**src/rtl/gate_exerciser.sv**
```systemverilog
// Stimulus driver / response checker for 2-input gates: sweeps {a,b} through 00..11, samples y, counts mismatches.
// Optional first-fail capture ports enabled by defining GATE_EXERCISER_FAIL_CAPTURE_EN.
module gate_exerciser #(
    parameter int unsigned SETTLE = 2,
    parameter int unsigned ERR_W  = 8
) (
    input  logic             clk,
    input  logic             rst_n,
    input  logic             start,
    input  logic             abort,
    input  logic             clr,
    input  logic [2:0]       gate_sel,
    input  logic             y,
    output logic             a,
    output logic             b,
    output logic             busy,
    output logic             done,
    output logic             pass,
    output logic [ERR_W-1:0] err_cnt
`ifdef GATE_EXERCISER_FAIL_CAPTURE_EN
    ,
    output logic [1:0]       fail_vec,
    output logic             fail_valid
`endif
);

    typedef enum logic [1:0] {IDLE, RUN, DONE} state_t;

    localparam logic [7:0]       SETTLE_C = 8'(SETTLE);
    localparam logic [ERR_W-1:0] ERR_MAX  = '1;

    state_t     state;
    logic [2:0] sel_q;
    logic [1:0] vec;
    logic [7:0] cnt;
    logic       failed;
    logic       expected;
    logic       sample;
    logic       mismatch;

    assign a = vec[1];
    assign b = vec[0];

    // NOTE: expected gets a default first so no path through the case leaves it unassigned (no latch).
    always_comb begin
        expected = vec[1] & vec[0];
        case (sel_q)
            3'd1:    expected = vec[1] | vec[0];
            3'd2:    expected = vec[1] ^ vec[0];
            3'd3:    expected = ~(vec[1] & vec[0]);
            3'd4:    expected = ~(vec[1] | vec[0]);
            3'd5:    expected = ~(vec[1] ^ vec[0]);
            default: expected = vec[1] & vec[0];
        endcase
    end

    // An abort in the sampling cycle suppresses the sample entirely.
    assign sample   = (state == RUN) && !abort && (cnt == SETTLE_C);
    assign mismatch = sample && (y != expected);

    // NOTE: all state here is sequential, so every assignment is non-blocking.
    always_ff @(posedge clk or negedge rst_n) begin
        if (!rst_n) begin
            state   <= IDLE;
            sel_q   <= 3'd0;
            vec     <= 2'd0;
            cnt     <= 8'd0;
            failed  <= 1'b0;
            busy    <= 1'b0;
            done    <= 1'b0;
            pass    <= 1'b0;
            err_cnt <= '0;
        end else begin
            done <= 1'b0;
            case (state)
                IDLE: begin
                    if (start && !abort) begin
                        state  <= RUN;
                        sel_q  <= gate_sel;
                        vec    <= 2'd0;
                        cnt    <= 8'd0;
                        failed <= 1'b0;
                        busy   <= 1'b1;
                        pass   <= 1'b0;
                    end
                end
                RUN: begin
                    if (abort) begin
                        state <= IDLE;
                        vec   <= 2'd0;
                        cnt   <= 8'd0;
                        busy  <= 1'b0;
                        pass  <= 1'b0;
                    end else if (sample) begin
                        cnt <= 8'd0;
                        if (mismatch) failed <= 1'b1;
                        if (vec == 2'd3) begin
                            state <= DONE;
                            done  <= 1'b1;
                            pass  <= !(failed || mismatch);
                            vec   <= 2'd0;
                        end else begin
                            vec <= vec + 2'd1;
                        end
                    end else begin
                        cnt <= cnt + 8'd1;
                    end
                end
                DONE: begin
                    state <= IDLE;
                    busy  <= 1'b0;
                end
                default: begin
                    state <= IDLE;
                    busy  <= 1'b0;
                end
            endcase

            // clr takes priority over a coincident mismatch increment.
            if (clr)
                err_cnt <= '0;
            else if (mismatch && (err_cnt != ERR_MAX))
                err_cnt <= err_cnt + ERR_W'(1);
        end
    end

`ifdef GATE_EXERCISER_FAIL_CAPTURE_EN
    always_ff @(posedge clk or negedge rst_n) begin
        if (!rst_n) begin
            fail_vec   <= 2'd0;
            fail_valid <= 1'b0;
        end else if (clr) begin
            fail_vec   <= 2'd0;
            fail_valid <= 1'b0;
        end else if (mismatch && !fail_valid) begin
            fail_vec   <= vec;
            fail_valid <= 1'b1;
        end
    end
`endif

endmodule

```
**config.mk**
```make
export PLATFORM = asap7
export DESIGN_NAME = gate_exerciser
export DESIGN_NICKNAME = d
export VERILOG_FILES = /design/src/rtl/gate_exerciser.sv
export SDC_FILE = /design/constraint.sdc
export NUM_CORES = 1
export LEC_CHECK = 0
export ABC_AREA = 1
export BUFFER_PORTS_ARGS = -buffer_cell BUFx2_ASAP7_75t_R
export CAP_MARGIN = 20
export CORE_ASPECT_RATIO = 0.9
export CORE_MARGIN = 1
export CORE_UTILIZATION = 50
export CORNER = TC
export DETAILED_ROUTE_END_ITERATION = 10
export PLACE_DENSITY = 0.74
export SLEW_MARGIN = 20
export SYNTH_ARGS = -nofsm -noshare
export SYNTH_HDL_FRONTEND = slang
export SYNTH_SLANG_ARGS = --single-unit
```
**constraint.sdc**
```tcl
# times in ps, capacitances in fF
create_clock -name clk -period 260 [get_ports clk]
set_input_delay 39 -clock clk [delete_from_list [all_inputs] [get_ports clk]]
set_output_delay 39 -clock clk [all_outputs]
set_load 10 [all_outputs]
```
# [Word-level counts from Yosys, hierarchy flattened]
# Cells that the tools add are included.
[totals] ff_bits=27 word_cells=86 out_inout_bits=13
[classes] muxes=33 addsub=3 reduce_logical=18 bitwise_logic=6 eq_ne=17
[ops] operator="$mux W8" n=5
[ops] operator="$add A8 B1 Y8 const B" n=2
[ops] operator="$mux W2" n=8
[ops] operator="$pmux W8 S2" n=1
[ops] operator="$mux W1" n=13
[ops] operator="$ne A2 B2 Y1 const B" n=5
[ops] operator="$eq A8 B2 Y1 const B" n=1
[ops] operator="$ne A8 B8 Y1 const B" n=1
[ops] operator="$pmux W2 S2" n=2
[ops] operator="$eq A3 B2 Y1 const B" n=2
[ops] operator="$eq A3 B3 Y1 const B" n=2
[ops] operator="$pmux W1 S2" n=3
[ops] operator="$reduce_and A2 Y1" n=3
[ops] operator="$reduce_and A3 Y1" n=2
[ops] operator="$logic_and A1 B1 Y1" n=5
[ops] operator="$pmux W1 S5" n=1
[ops] operator="$reduce_and A5 Y1" n=1
[ops] operator="$reduce_and A4 Y1" n=1
[ops] operator="$reduce_bool A2 Y1" n=2
[ops] operator="$eq A3 B1 Y1 const B" n=1
[ops] operator="$ne A3 B2 Y1 const B" n=1
[ops] operator="$ne A3 B3 Y1 const B" n=1
[ops] operator="$not A1 Y1" n=3
[ops] operator="$add A2 B1 Y2 const B" n=1
[ops] operator="other kinds (9)" n=10

# [Longest topological paths before layout]
# Gate-level depths: netlist of run 1.
[depth] ltp_word=11 depth_mapped=10 ltp_nobuf=9

# [Least setup slack after synthesis of run 1]
# No wires, ideal clock.
[synth_path] kind="reg2reg" start="register err_cnt[4]" end="register err_cnt[3]" setup_slack_ps=-29.7 required_ps=233.1 period_less_slack_ps=289.7 arrival_ps=262.8 setup_time_ps=26.9 stages_incl_launch_ff=9 path_cell_list="DFFASRHQNx1 INVx1 NAND2x1 NOR2x1 NAND2x1 NOR2x1 NOR3x2 NAND2x1 AOI21x1"
[synth_via] elab_chain_len=3
[synth_rtl] element="start: declaration" line_no="19" source="output logic [ERR_W-1:0] err_cnt"
[synth_rtl] element="start signal: assignment" line_no="123" source="err_cnt <= err_cnt + ERR_W'(1);"
[synth_rtl] element="$ne A8 B8 Y1" line_no="122" source="else if (mismatch && (err_cnt != ERR_MAX))"
[synth_rtl] element="$logic_and A1 B1 Y1" line_no="122"
[synth_rtl] element="$reduce_bool A2 Y1 (no source line)"
# Every way passes these cells.
# A chain may end at the register's enable or synchronous reset.

# [Worst setup path after layout of run 1]
[layout_path] start="register sel_q[1]" end="register err_cnt[3]"
[layout_via] elab_chain_len=6 elab_cells_between_ends=10 cone_classes="eq/ne (6); mux (1); reduce/logical (3)"
[layout_rtl] element="start: declaration" line_no="33" source="logic [2:0] sel_q;"
[layout_rtl] element="start signal: assignment" line_no="79" source="sel_q <= gate_sel;"
[layout_rtl] element="$eq A3 B3 Y1 (tied with other cells)" line_no="47" source="case (sel_q)"
[layout_rtl] element="$pmux W1 S5 (*)" line_no="47"
[layout_rtl] element="$ne A1 B1 Y1 (*)" line_no="59" source="assign mismatch = sample && (y != expected);"
[layout_rtl] element="$logic_and A1 B1 Y1 (*)" line_no="59"
[layout_rtl] element="$logic_and A1 B1 Y1 (*)" line_no="122"
[layout_rtl] element="$reduce_bool A2 Y1 (no source line) (*)"
# Every way passes the cells marked *; elsewhere a longest branch is shown, timed or not.

==> flow_summary.toml, run 1 <==
[global_route]
grt_overflow_total = 0
grt_start_max_net_pins = 28
grtUsageTotal = 0.06856
grt_pass1_wl_um = 765
grt_pass1_vias = 1833

[synth]
syn_area_um2 = 25.85
ys_seq_area_frac = 0.3959
synthFlopType = "DFFASRHQNx1"
ys_ff_latch = 27
synth_area_per_cell_um2 = 0.1326
syn_inst = 195
yosys_warnings = 1
synth_cell_type_count = 28
async_flop_share = 1.000

[finish]
num-fill-cells = 271
n_antenna_cell = 0
drive_above_1_share = 0.3702
most-common-layout-cells = "39 x BUFx3, 28 x BUFx2, 27 x INVx1, 27 x DFFASRHQNx1, 27 x TIEHIx1"
area_delta_synth_final_pct = 33.96
stdcell_area_um2 = 34.63
layout_commonest_cell = "BUFx3"
num-nets-final = 299
stdcell_count = 337
fin_util = 0.7119

[timing]
rsz0062_at_grt = "yes"
worst_slew_pin_slew_ps = 121.2
finalWorstSetupSlack_ps = -29.17
fin_skew_ps = 5.536
fin_crit_sh = 1.112
slew_headroom = 0.6214
fmax_ghz = 3.458
setup_viol = 11
slew_viol_final = 0
period_minus_slack_ps = 289.2
finalHoldViolCount = 0

[hold_path]
holdPathStages = 2
hold_class = "in -> reg"

[die]
ioPinCount = 22
rows = 24
initial_core_util = 0.5315
core_um2 = 48.64
die_h_um = 8.821
die_area_um2 = 84.50
die_x_um = 9.579

[routing]
viasPerCell = 5.777
vias = 1947
drc_errors = 0
wl_m2_um = 180
drt_iter0_drc = 31
routed_wl_um = 456
first_pass_iters = 3
wl_per_cell_um = 1.353
m3WireLength_um = 228
antenna_left = 0
m4_length_um = 26

[worst_setup_path]
cp_max_fo = 6
rr_worst_depth = 9
arrival_ps = 322
path_class = "reg -> reg"
endpoint_kind = "flip-flop"
startpoint_type = "flip-flop"
critical_path_required_ps = 293

[run]
maxCapViolations = 0

[placed_design]
gp_congestion = 0.5078
portBuffers = 21
dp.cells = 321
dp_hpwl_um = 354.3
placed_area_um2 = 32.63

[power]
power.density_nw_per_um2 = 15320
leakagePower_nw = 28.51
fin_total_pwr_mw = 0.5305
peakVddDrop_uv = 3431

[clock_tree]
cts_num_sinks = 27
cts_tree = "built"
clkLatencyLatePin_ps = 52
cts_buffers = 3
root_buffer = "BUFx2"
htreeDepth = 1
max-clock-path-buffers = 2
clk_pin_slew_ps = 46

[outcome]
status = "finished, violations left"
violations = "setup timing"
-- routing by layer --
layer	vias to the layer above	global-route usage	share of wire
M7	-	0	0
M6	0	0	0
M5	0	0.02495	0.046
M4	24	0.01389	0.057
M3	81	0.1374	0.50
M2	1066	0.1574	0.39
M1	776	-	-
-- registers in the layout (all words and copies together) (netlist names) --
register  count
cnt           8
err_cnt       8
sel_q         3
state         2
vec           2
busy          1
done          1
failed        1
pass          1
-- power breakdown --
group / internal (mW) / switching (mW) / total [mW]
logic: 0.155 / 0.195 / 0.351
registers: 0.111 / 0.0169 / 0.128
clock network: 0.0158 / 0.0363 / 0.0521
-- layout make-up --
cell class              instances  area [µm²]  area share
tie cells                      27       1.181     0.03411
clock buffers                   4      0.2916    0.008421
repair buffers                 67       5.745      0.1659
inverters                      36       1.750     0.05053
multi-input cells             128       14.03      0.4051
well taps                      48       1.400     0.04042
flip-flops and latches         27       10.24      0.2956
-- metrics by stage --
stage	TNS [ps]	worst slack, ps	hold WS, ps
6_report	-241.0	-29.17	4.510
5_1_grt	-379.9	-42.08	4.312
4_1_cts	-237.0	-29.17	4.234
3_5_place_dp	-198.7	-25.53	58.29
3_3_place_gp	-156.7	-20.55	57.31
2_1_floorplan	-156.8	-20.99	17.84
-- what timing repair did --
action                                  in CTS  in global routing
gates resized for setup                      2                 13
endpoints found under the setup margin      11                 21
hold buffers                                 4                  0
setup buffers                                0                  8
pin swaps                                    0                 10
gates cloned                                 0                  0
hold endpoints to repair                     4                  0
-- synth_stat cells, drive strengths merged (2+ instances only) --
cell	number	share of area
AND2	4	0.016
AND3	10	0.034
AND4	2	0.0079
AO21	12	0.041
AOI21	12	0.054
BUF	3	0.019
DFFASRHQN	27	0.40
INV	36	0.064
NAND2	24	0.083
NAND3	5	0.036
NOR2	28	0.11
OA21	4	0.016
OAI21	16	0.072
OR3	5	0.017
XOR2	2	0.012
-- cells by family after synthesis --
family                 after synthesis  share of synthesized area
AO/OA/AOI/OAI                       45                     0.1889
AND/OR/NAND/NOR                     81                     0.3187
buffers and inverters               39                    0.08235
flip-flops                          27                     0.3959
other                                1                   0.001692
XOR/XNOR                             2                    0.01241
-- critical path, cell delays in order (launching register included) --
cell and delay (ps):
DFFASRHQNx1 69, BUFx3 29, AND2x4 22, AOI21x1 23, NOR2x2 18, AOI21x1 20
NOR2x1 27, NOR3x2 31, NAND2x1 15, AOI21x1 13
-- path summary, 6_finish.rpt --
path	startpoint	end	slack [ps]
setup / recovery	sel_q[1]$_DFFE_PN0P_	err_cnt[3]$_DFFE_PN0P_	-29
hold / removal	clr	err_cnt[7]$_DFFE_PN0P_	5
setup reg to reg	sel_q[1]$_DFFE_PN0P_	err_cnt[3]$_DFFE_PN0P_	-29
hold reg to reg	busy$_DFFE_PN0P_	busy$_DFFE_PN0P_	57
max in group asynchronous	rst_n	sel_q[2]$_DFFE_PN0P_	215
min in group asynchronous	rst_n	err_cnt[1]$_DFFE_PN0P_	11
No activity file was read; power rests on OpenSTA's default activity.
==> run 2: changes to the inputs <==
--- a/config.mk
+++ b/config.mk
@@ -8,7 +8,7 @@
 export ABC_AREA = 1
 export BUFFER_PORTS_ARGS = -buffer_cell BUFx2_ASAP7_75t_R
 export CAP_MARGIN = 20
-export CORE_ASPECT_RATIO = 0.9
+export CORE_ASPECT_RATIO = 1.2
 export CORE_MARGIN = 1
 export CORE_UTILIZATION = 50
 export CORNER = TC
==> run 2 against run 1 <==
Largest cell class unchanged. Highest routed layer unchanged. The flow still finishes with violations (setup timing). Combinational power fell by 3%. Power increased by 1.2%. Design area rose by 1.1%. Count of clock-buffer cells in the layout did not move. Routed wire length down 1.1%. Non-clock buffer count grew 3. Die area barely moved. Clock power is 26% higher. First-iteration DRC count fell by 52%. Critical endpoint is now err_cnt[0]$_DFFE_PN0P_. Clock skew shrank 0.58 ps.
==> flow_summary.toml, run 2 (synthesis results as in run 1) <==
[power]
clkPwrFrac = 0.122
leakagePower_nw = 29.38
fin_total_pwr_mw = 0.5370
peakVddDrop_uv = 4060
swShare = 0.4602
power.density_nw_per_um2 = 15330
power_frac_seq = 0.242
p_int_mw = 0.2898
p_switching_mw = 0.2471
pwr-share-comb = 0.636

[placed_design]
dp_hpwl_um = 359.2
dp.cells = 330
pre_cts_slack_ps = -35.05
portBuffers = 21
gp_congestion = 0.5188

[timing]
worst_slew_pin_slew_ps = 119.0
fin_crit_sh = 1.113
slew_viol_final = 0
finalHoldViolCount = 0
setup_viol = 10
period_minus_slack_ps = 289.4
fin_skew_ps = 4.960
rsz0062_at_grt = "yes"
fmax_ghz = 3.455
slew_headroom = 0.6281
finalWorstSetupSlack_ps = -29.45

[worst_setup_path]
endpoint_kind = "flip-flop"
r2r_slack_ps = -29
rr_worst_depth = 9
timing.rr.start = "sel_q[1]$_DFFE_PN0P_"
r2r_end = "err_cnt[0]$_DFFE_PN0P_"
startpoint_type = "flip-flop"
cp_max_fo = 6
arrival_ps = 325
path_class = "reg -> reg"
critical_path_required_ps = 295

[global_route]
grtUsageTotal = 0.06666
grt_pass1_vias = 1810
grt_overflow_total = 0
grt_start_max_net_pins = 28
grt_pass1_wl_um = 748

[routing]
vias = 1922
first_pass_iters = 3
wl_per_cell_um = 1.292
antenna_left = 0
drc_errors = 0
routed_wl_um = 451
drt_iter0_drc = 15
viasPerCell = 5.507
m3WireLength_um = 236
m4_length_um = 22
wl_m2_um = 171

[finish]
drive_above_1_share = 0.3584
layout_top_registers = "cnt: 8 flops, err_cnt: 8 flops, sel_q: 3 flops"
layout_commonest_cell = "BUFx3"
num-nets-final = 303
stdcell_count = 349
regArea_um2 = 10.24
n_antenna_cell = 0
most-common-layout-cells = "41 x BUFx3, 29 x INVx1, 27 x DFFASRHQNx1, 27 x TIEHIx1, 27 x BUFx2"
multi_input_area_um2 = 13.78
area_delta_synth_final_pct = 35.48
num-fill-cells = 272

[die]
die_h_um = 9.876
die_area_um2 = 84.57
die_x_um = 8.563
core_um2 = 49.40
initial_core_util = 0.5233
rows = 28
ioPinCount = 22

[clock_tree]
clkLatencyLatePin_ps = 52
max-clock-path-buffers = 2
htreeDepth = 1
cts_tree = "built"
cts_num_sinks = 27
root_buffer = "BUFx2"
clk_pin_slew_ps = 46
cts_buffers = 3

[outcome]
status = "finished, violations left"
violations = "setup timing"

[hold_path]
min_from = "clr"
hold_class = "in -> reg"
hold_end = "err_cnt[4]$_DFFE_PN0P_"
holdPathStages = 2

[run]
maxCapViolations = 0
-- run 2: changes by cell type in the layout (fill, tap and decap cells not counted), sizes merged --
cell / delta
BUF: +3
NAND2: +1
-- run 2: metal layers --
metal  track usage  vias up  share of wire
M2          0.1402     1047           0.38
M3          0.1445       65           0.52
M6               0        0              0
M5         0.02669        0          0.047
M1               -      785              -
M7               0        -              0
M4         0.01090       25          0.049
-- run 2: stage by stage --
step | TNS, ps | cell area (µm²) | hold WS, ps | util
after global routing | -350.0 | 35.02 | 3.363 | 0.7090
after global placement | -248.2 | 33.01 | 57.29 | 0.6682
after floorplan | -156.8 | 27.03 | 17.84 | -
after CTS | -249.4 | 34.02 | 2.744 | 0.6886
final | -254.2 | 35.02 | 4.165 | 0.7090
after detailed placement | -288.8 | 33.01 | 57.54 | 0.6682
-- run 2: layout make-up --
type,count,share of cell area
multi-input combinational,129,0.3934
sequential,27,0.2923
tap,56,0.04663
tie,27,0.03372
inverter,36,0.04871
timing repair buffer,70,0.1732
clock buffer,4,0.01207
-- run 2: power groups by stage --
stage | sequential, mW | combinational [mW] | clock, mW
6_report | 0.130 | 0.342 | 0.0657
5_1_grt | 0.131 | 0.356 | 0.0687
4_1_cts | 0.130 | 0.319 | 0.0665
3_5_place_dp | 0.135 | 0.307 | 0
3_3_place_gp | 0.134 | 0.304 | 0
2_1_floorplan | 0.133 | 0.242 | 0
-- run 2: worst max-delay path by stage --
stage / cells past startpoint / slack [ps] / from / to
after floorplan: 9 / -21 / err_cnt[2]$_DFFE_PN0P_ / err_cnt[3]$_DFFE_PN0P_
after detailed placement: 9 / -35 / sel_q[1]$_DFFE_PN0P_ / err_cnt[6]$_DFFE_PN0P_
after global placement: 9 / -30 / sel_q[1]$_DFFE_PN0P_ / err_cnt[3]$_DFFE_PN0P_
after global routing: 9 / -39 / sel_q[1]$_DFFE_PN0P_ / err_cnt[0]$_DFFE_PN0P_
after CTS: 9 / -28 / sel_q[1]$_DFFE_PN0P_ / err_cnt[0]$_DFFE_PN0P_
final: 9 / -29 / sel_q[1]$_DFFE_PN0P_ / err_cnt[0]$_DFFE_PN0P_
-- run 2: critical path, cell delays in order (launching register included) --
cell	delay, ps
DFFASRHQNx1	82
BUFx3	28
NOR2x2	11
AOI21x1	27
NOR2x2	18
AOI21x1	20
NOR2x1	26
NOR3x2	30
OAI21x1	16
NOR2x1	13
-- run 2: repair_timing --
| action | 4_1_cts | 5_1_grt |
|---|---|---|
| resized for setup | 2 | 5 |
| endpoints found under the setup margin | 11 | 18 |
| endpoints found under the hold margin | 12 | 0 |
| pin swaps | 5 | 11 |
| setup buffers | 2 | 8 |
| cloned | 0 | 1 |
| hold buffers | 4 | 0 |
==> run 3: changes to the inputs <==
--- a/config.mk
+++ b/config.mk
@@ -10,10 +10,9 @@
 export CAP_MARGIN = 20
 export CORE_ASPECT_RATIO = 1.2
 export CORE_MARGIN = 1
-export CORE_UTILIZATION = 50
+export CORE_UTILIZATION = 40
 export CORNER = TC
 export DETAILED_ROUTE_END_ITERATION = 10
-export PLACE_DENSITY = 0.74
 export SLEW_MARGIN = 20
 export SYNTH_ARGS = -nofsm -noshare
 export SYNTH_HDL_FRONTEND = slang
==> run 3 against run 2 <==
The run still ends with setup timing unresolved. Largest cell class unchanged. Non-clock buffer count is the same. Core utilization fell by 15 points. First-iteration DRC count is 67% higher. Power is 0.23% higher. Clock power is 20% lower. Count of clock-buffer cells in the layout stayed put. Sequential power barely moved.
==> flow_summary.toml, run 3 (synthesis results as in run 1) <==
[outcome]
status = "finished, violations left"
violations = "setup timing"

[power]
power_frac_seq = 0.239
pwr-share-comb = 0.664
swShare = 0.4612
clkPwrFrac = 0.098
leakagePower_nw = 29.41
p_switching_mw = 0.2482
peakVddDrop_uv = 3122
power.density_nw_per_um2 = 15170
p_int_mw = 0.2899
fin_total_pwr_mw = 0.5382

[worst_setup_path]
cpLargestDelayFamily = "simple AND/OR/NAND/NOR gates"
cpPeakStageDelay_ps = 84
startpoint_type = "flip-flop"
endpoint_kind = "flip-flop"
path_class = "reg -> reg"
critical_path_required_ps = 295
cp_slowest_cell = "DFFASRHQNx1"
cp_max_fo = 6
arrival_ps = 323
cp.buffers_inverters = 1
path_cells = "BUFx6f, NOR2x2, AOI21x1, NOR2x2, AOI21x1, NOR2x1, NOR3x2, OAI21x1, NAND2x1"

[timing]
fin_skew_ps = 5.730
holdWs_ps = 4.394
fin_crit_sh = 1.108
finalHoldViolCount = 0
worst_slew_pin_slew_ps = 118.9
rsz0062_at_grt = "yes"
slew_viol_final = 0
slew_headroom = 0.6284
fmax_ghz = 3.472
period_minus_slack_ps = 288.1
setup_viol = 10
finalWorstSetupSlack_ps = -28.06

[routing]
wl_m2_um = 173
routed_wl_um = 445
drt_iter0_drc = 25
drc_errors = 0
first_pass_iters = 3
viasPerCell = 5.166
m3WireLength_um = 237
wl_per_cell_um = 1.250
m4_length_um = 22
vias = 1839
antenna_left = 0

[finish]
area_delta_synth_final_pct = 37.28
layout_commonest_cell = "BUFx3"
most-common-layout-cells = "40 x BUFx3, 28 x BUFx2, 27 x DFFASRHQNx1, 27 x TIEHIx1, 25 x INVx1"
n_antenna_cell = 0
num-fill-cells = 374
layout_top_registers = "cnt: 8 flops, err_cnt: 8 flops, sel_q: 3 flops"
drive_above_1_share = 0.3801
num-nets-final = 302
stdcell_area_um2 = 35.49

[clock_tree]
max-clock-path-buffers = 2
clk_pin_slew_ps = 47
cts_tree = "built"
root_buffer = "BUFx2"
clkLatencyLatePin_ps = 52
cts_num_sinks = 27
cts_buffers = 3
htreeDepth = 1

[die]
core_um2 = 62.99
rows = 32
die_area_um2 = 100.9
die_x_um = 9.338
ioPinCount = 22
initial_core_util = 0.4104
die_h_um = 10.81

[placed_design]
gp_congestion = 0.5323
portBuffers = 21
dp_hpwl_um = 354.6
placed_area_um2 = 32.83

[hold_path]
hold_class = "in -> reg"

[global_route]
grt_start_max_net_pins = 28
grtUsageTotal = 0.05895
grt_pass1_vias = 1788
grt_overflow_total = 0
grt_pass1_wl_um = 765

[run]
maxCapViolations = 0
[run 3: power groups by stage]
| stage | Clock, mW | Combinational, mW | Sequential, mW |
|---|---|---|---|
| after global placement | 0 | 0.300 | 0.135 |
| final | 0.0525 | 0.357 | 0.129 |
| after CTS | 0.0536 | 0.344 | 0.128 |
| after floorplan | 0 | 0.242 | 0.133 |
| after global routing | 0.0566 | 0.374 | 0.130 |
| after detailed placement | 0 | 0.302 | 0.135 |
[run 3: area by class of cell]
type / count / area, µm² / share of cell area
flip-flops and latches: 27 / 10.24 / 0.2884
well taps: 64 / 1.866 / 0.05259
inverters: 36 / 1.764 / 0.04971
multi-input cells: 128 / 14.03 / 0.3952
clock buffers: 4 / 0.2916 / 0.008217
tie cells: 27 / 1.181 / 0.03328
repair buffers: 70 / 6.124 / 0.1726
[run 3: path summary, 6_finish.rpt]
check / from / to / slack [ps] / cells past startpoint
worst max-delay path: sel_q[1]$_DFFE_PN0P_ / err_cnt[2]$_DFFE_PN0P_ / -28 / 9
max in group asynchronous: rst_n / busy$_DFFE_PN0P_ / 217 / 2
worst min-delay path: clr / err_cnt[3]$_DFFE_PN0P_ / 4 / 2
min in group asynchronous: rst_n / cnt[7]$_DFFE_PN0P_ / 14 / 2
worst min register to register: busy$_DFFE_PN0P_ / busy$_DFFE_PN0P_ / 56 / 1
worst max register to register: sel_q[1]$_DFFE_PN0P_ / err_cnt[2]$_DFFE_PN0P_ / -28 / 9
[run 3: what timing repair did]
| item | 4_1_cts | 5_1_grt |
|---|---|---|
| resized for setup | 5 | 13 |
| pin swaps | 8 | 11 |
| setup buffers | 11 | 3 |
| hold buffers | 4 | 0 |
| endpoints found under the setup margin | 18 | 18 |
| hold endpoints to repair | 4 | 0 |
[run 3: routing by layer]
layer,global-route usage,vias up,part of all wire
M1,-,782,-
M2,0.1247,995,0.39
M3,0.1290,50,0.53
M4,0.01377,12,0.049
M5,0.01819,0,0.025
M6,0,0,0
M7,0,-,0
[run 3: stage by stage]
stage | cells | setup slack [ps] | setup TNS [ps] | util
2_1_floorplan | 221 | -20.99 | -156.8 | -
3_5_place_dp | 334 | -36.30 | -298.0 | 0.5213
5_1_grt | 356 | -37.22 | -325.3 | 0.5634
4_1_cts | 353 | -26.45 | -200.6 | 0.5495
3_3_place_gp | 334 | -33.23 | -272.7 | 0.5213
6_report | 356 | -28.06 | -209.5 | 0.5634
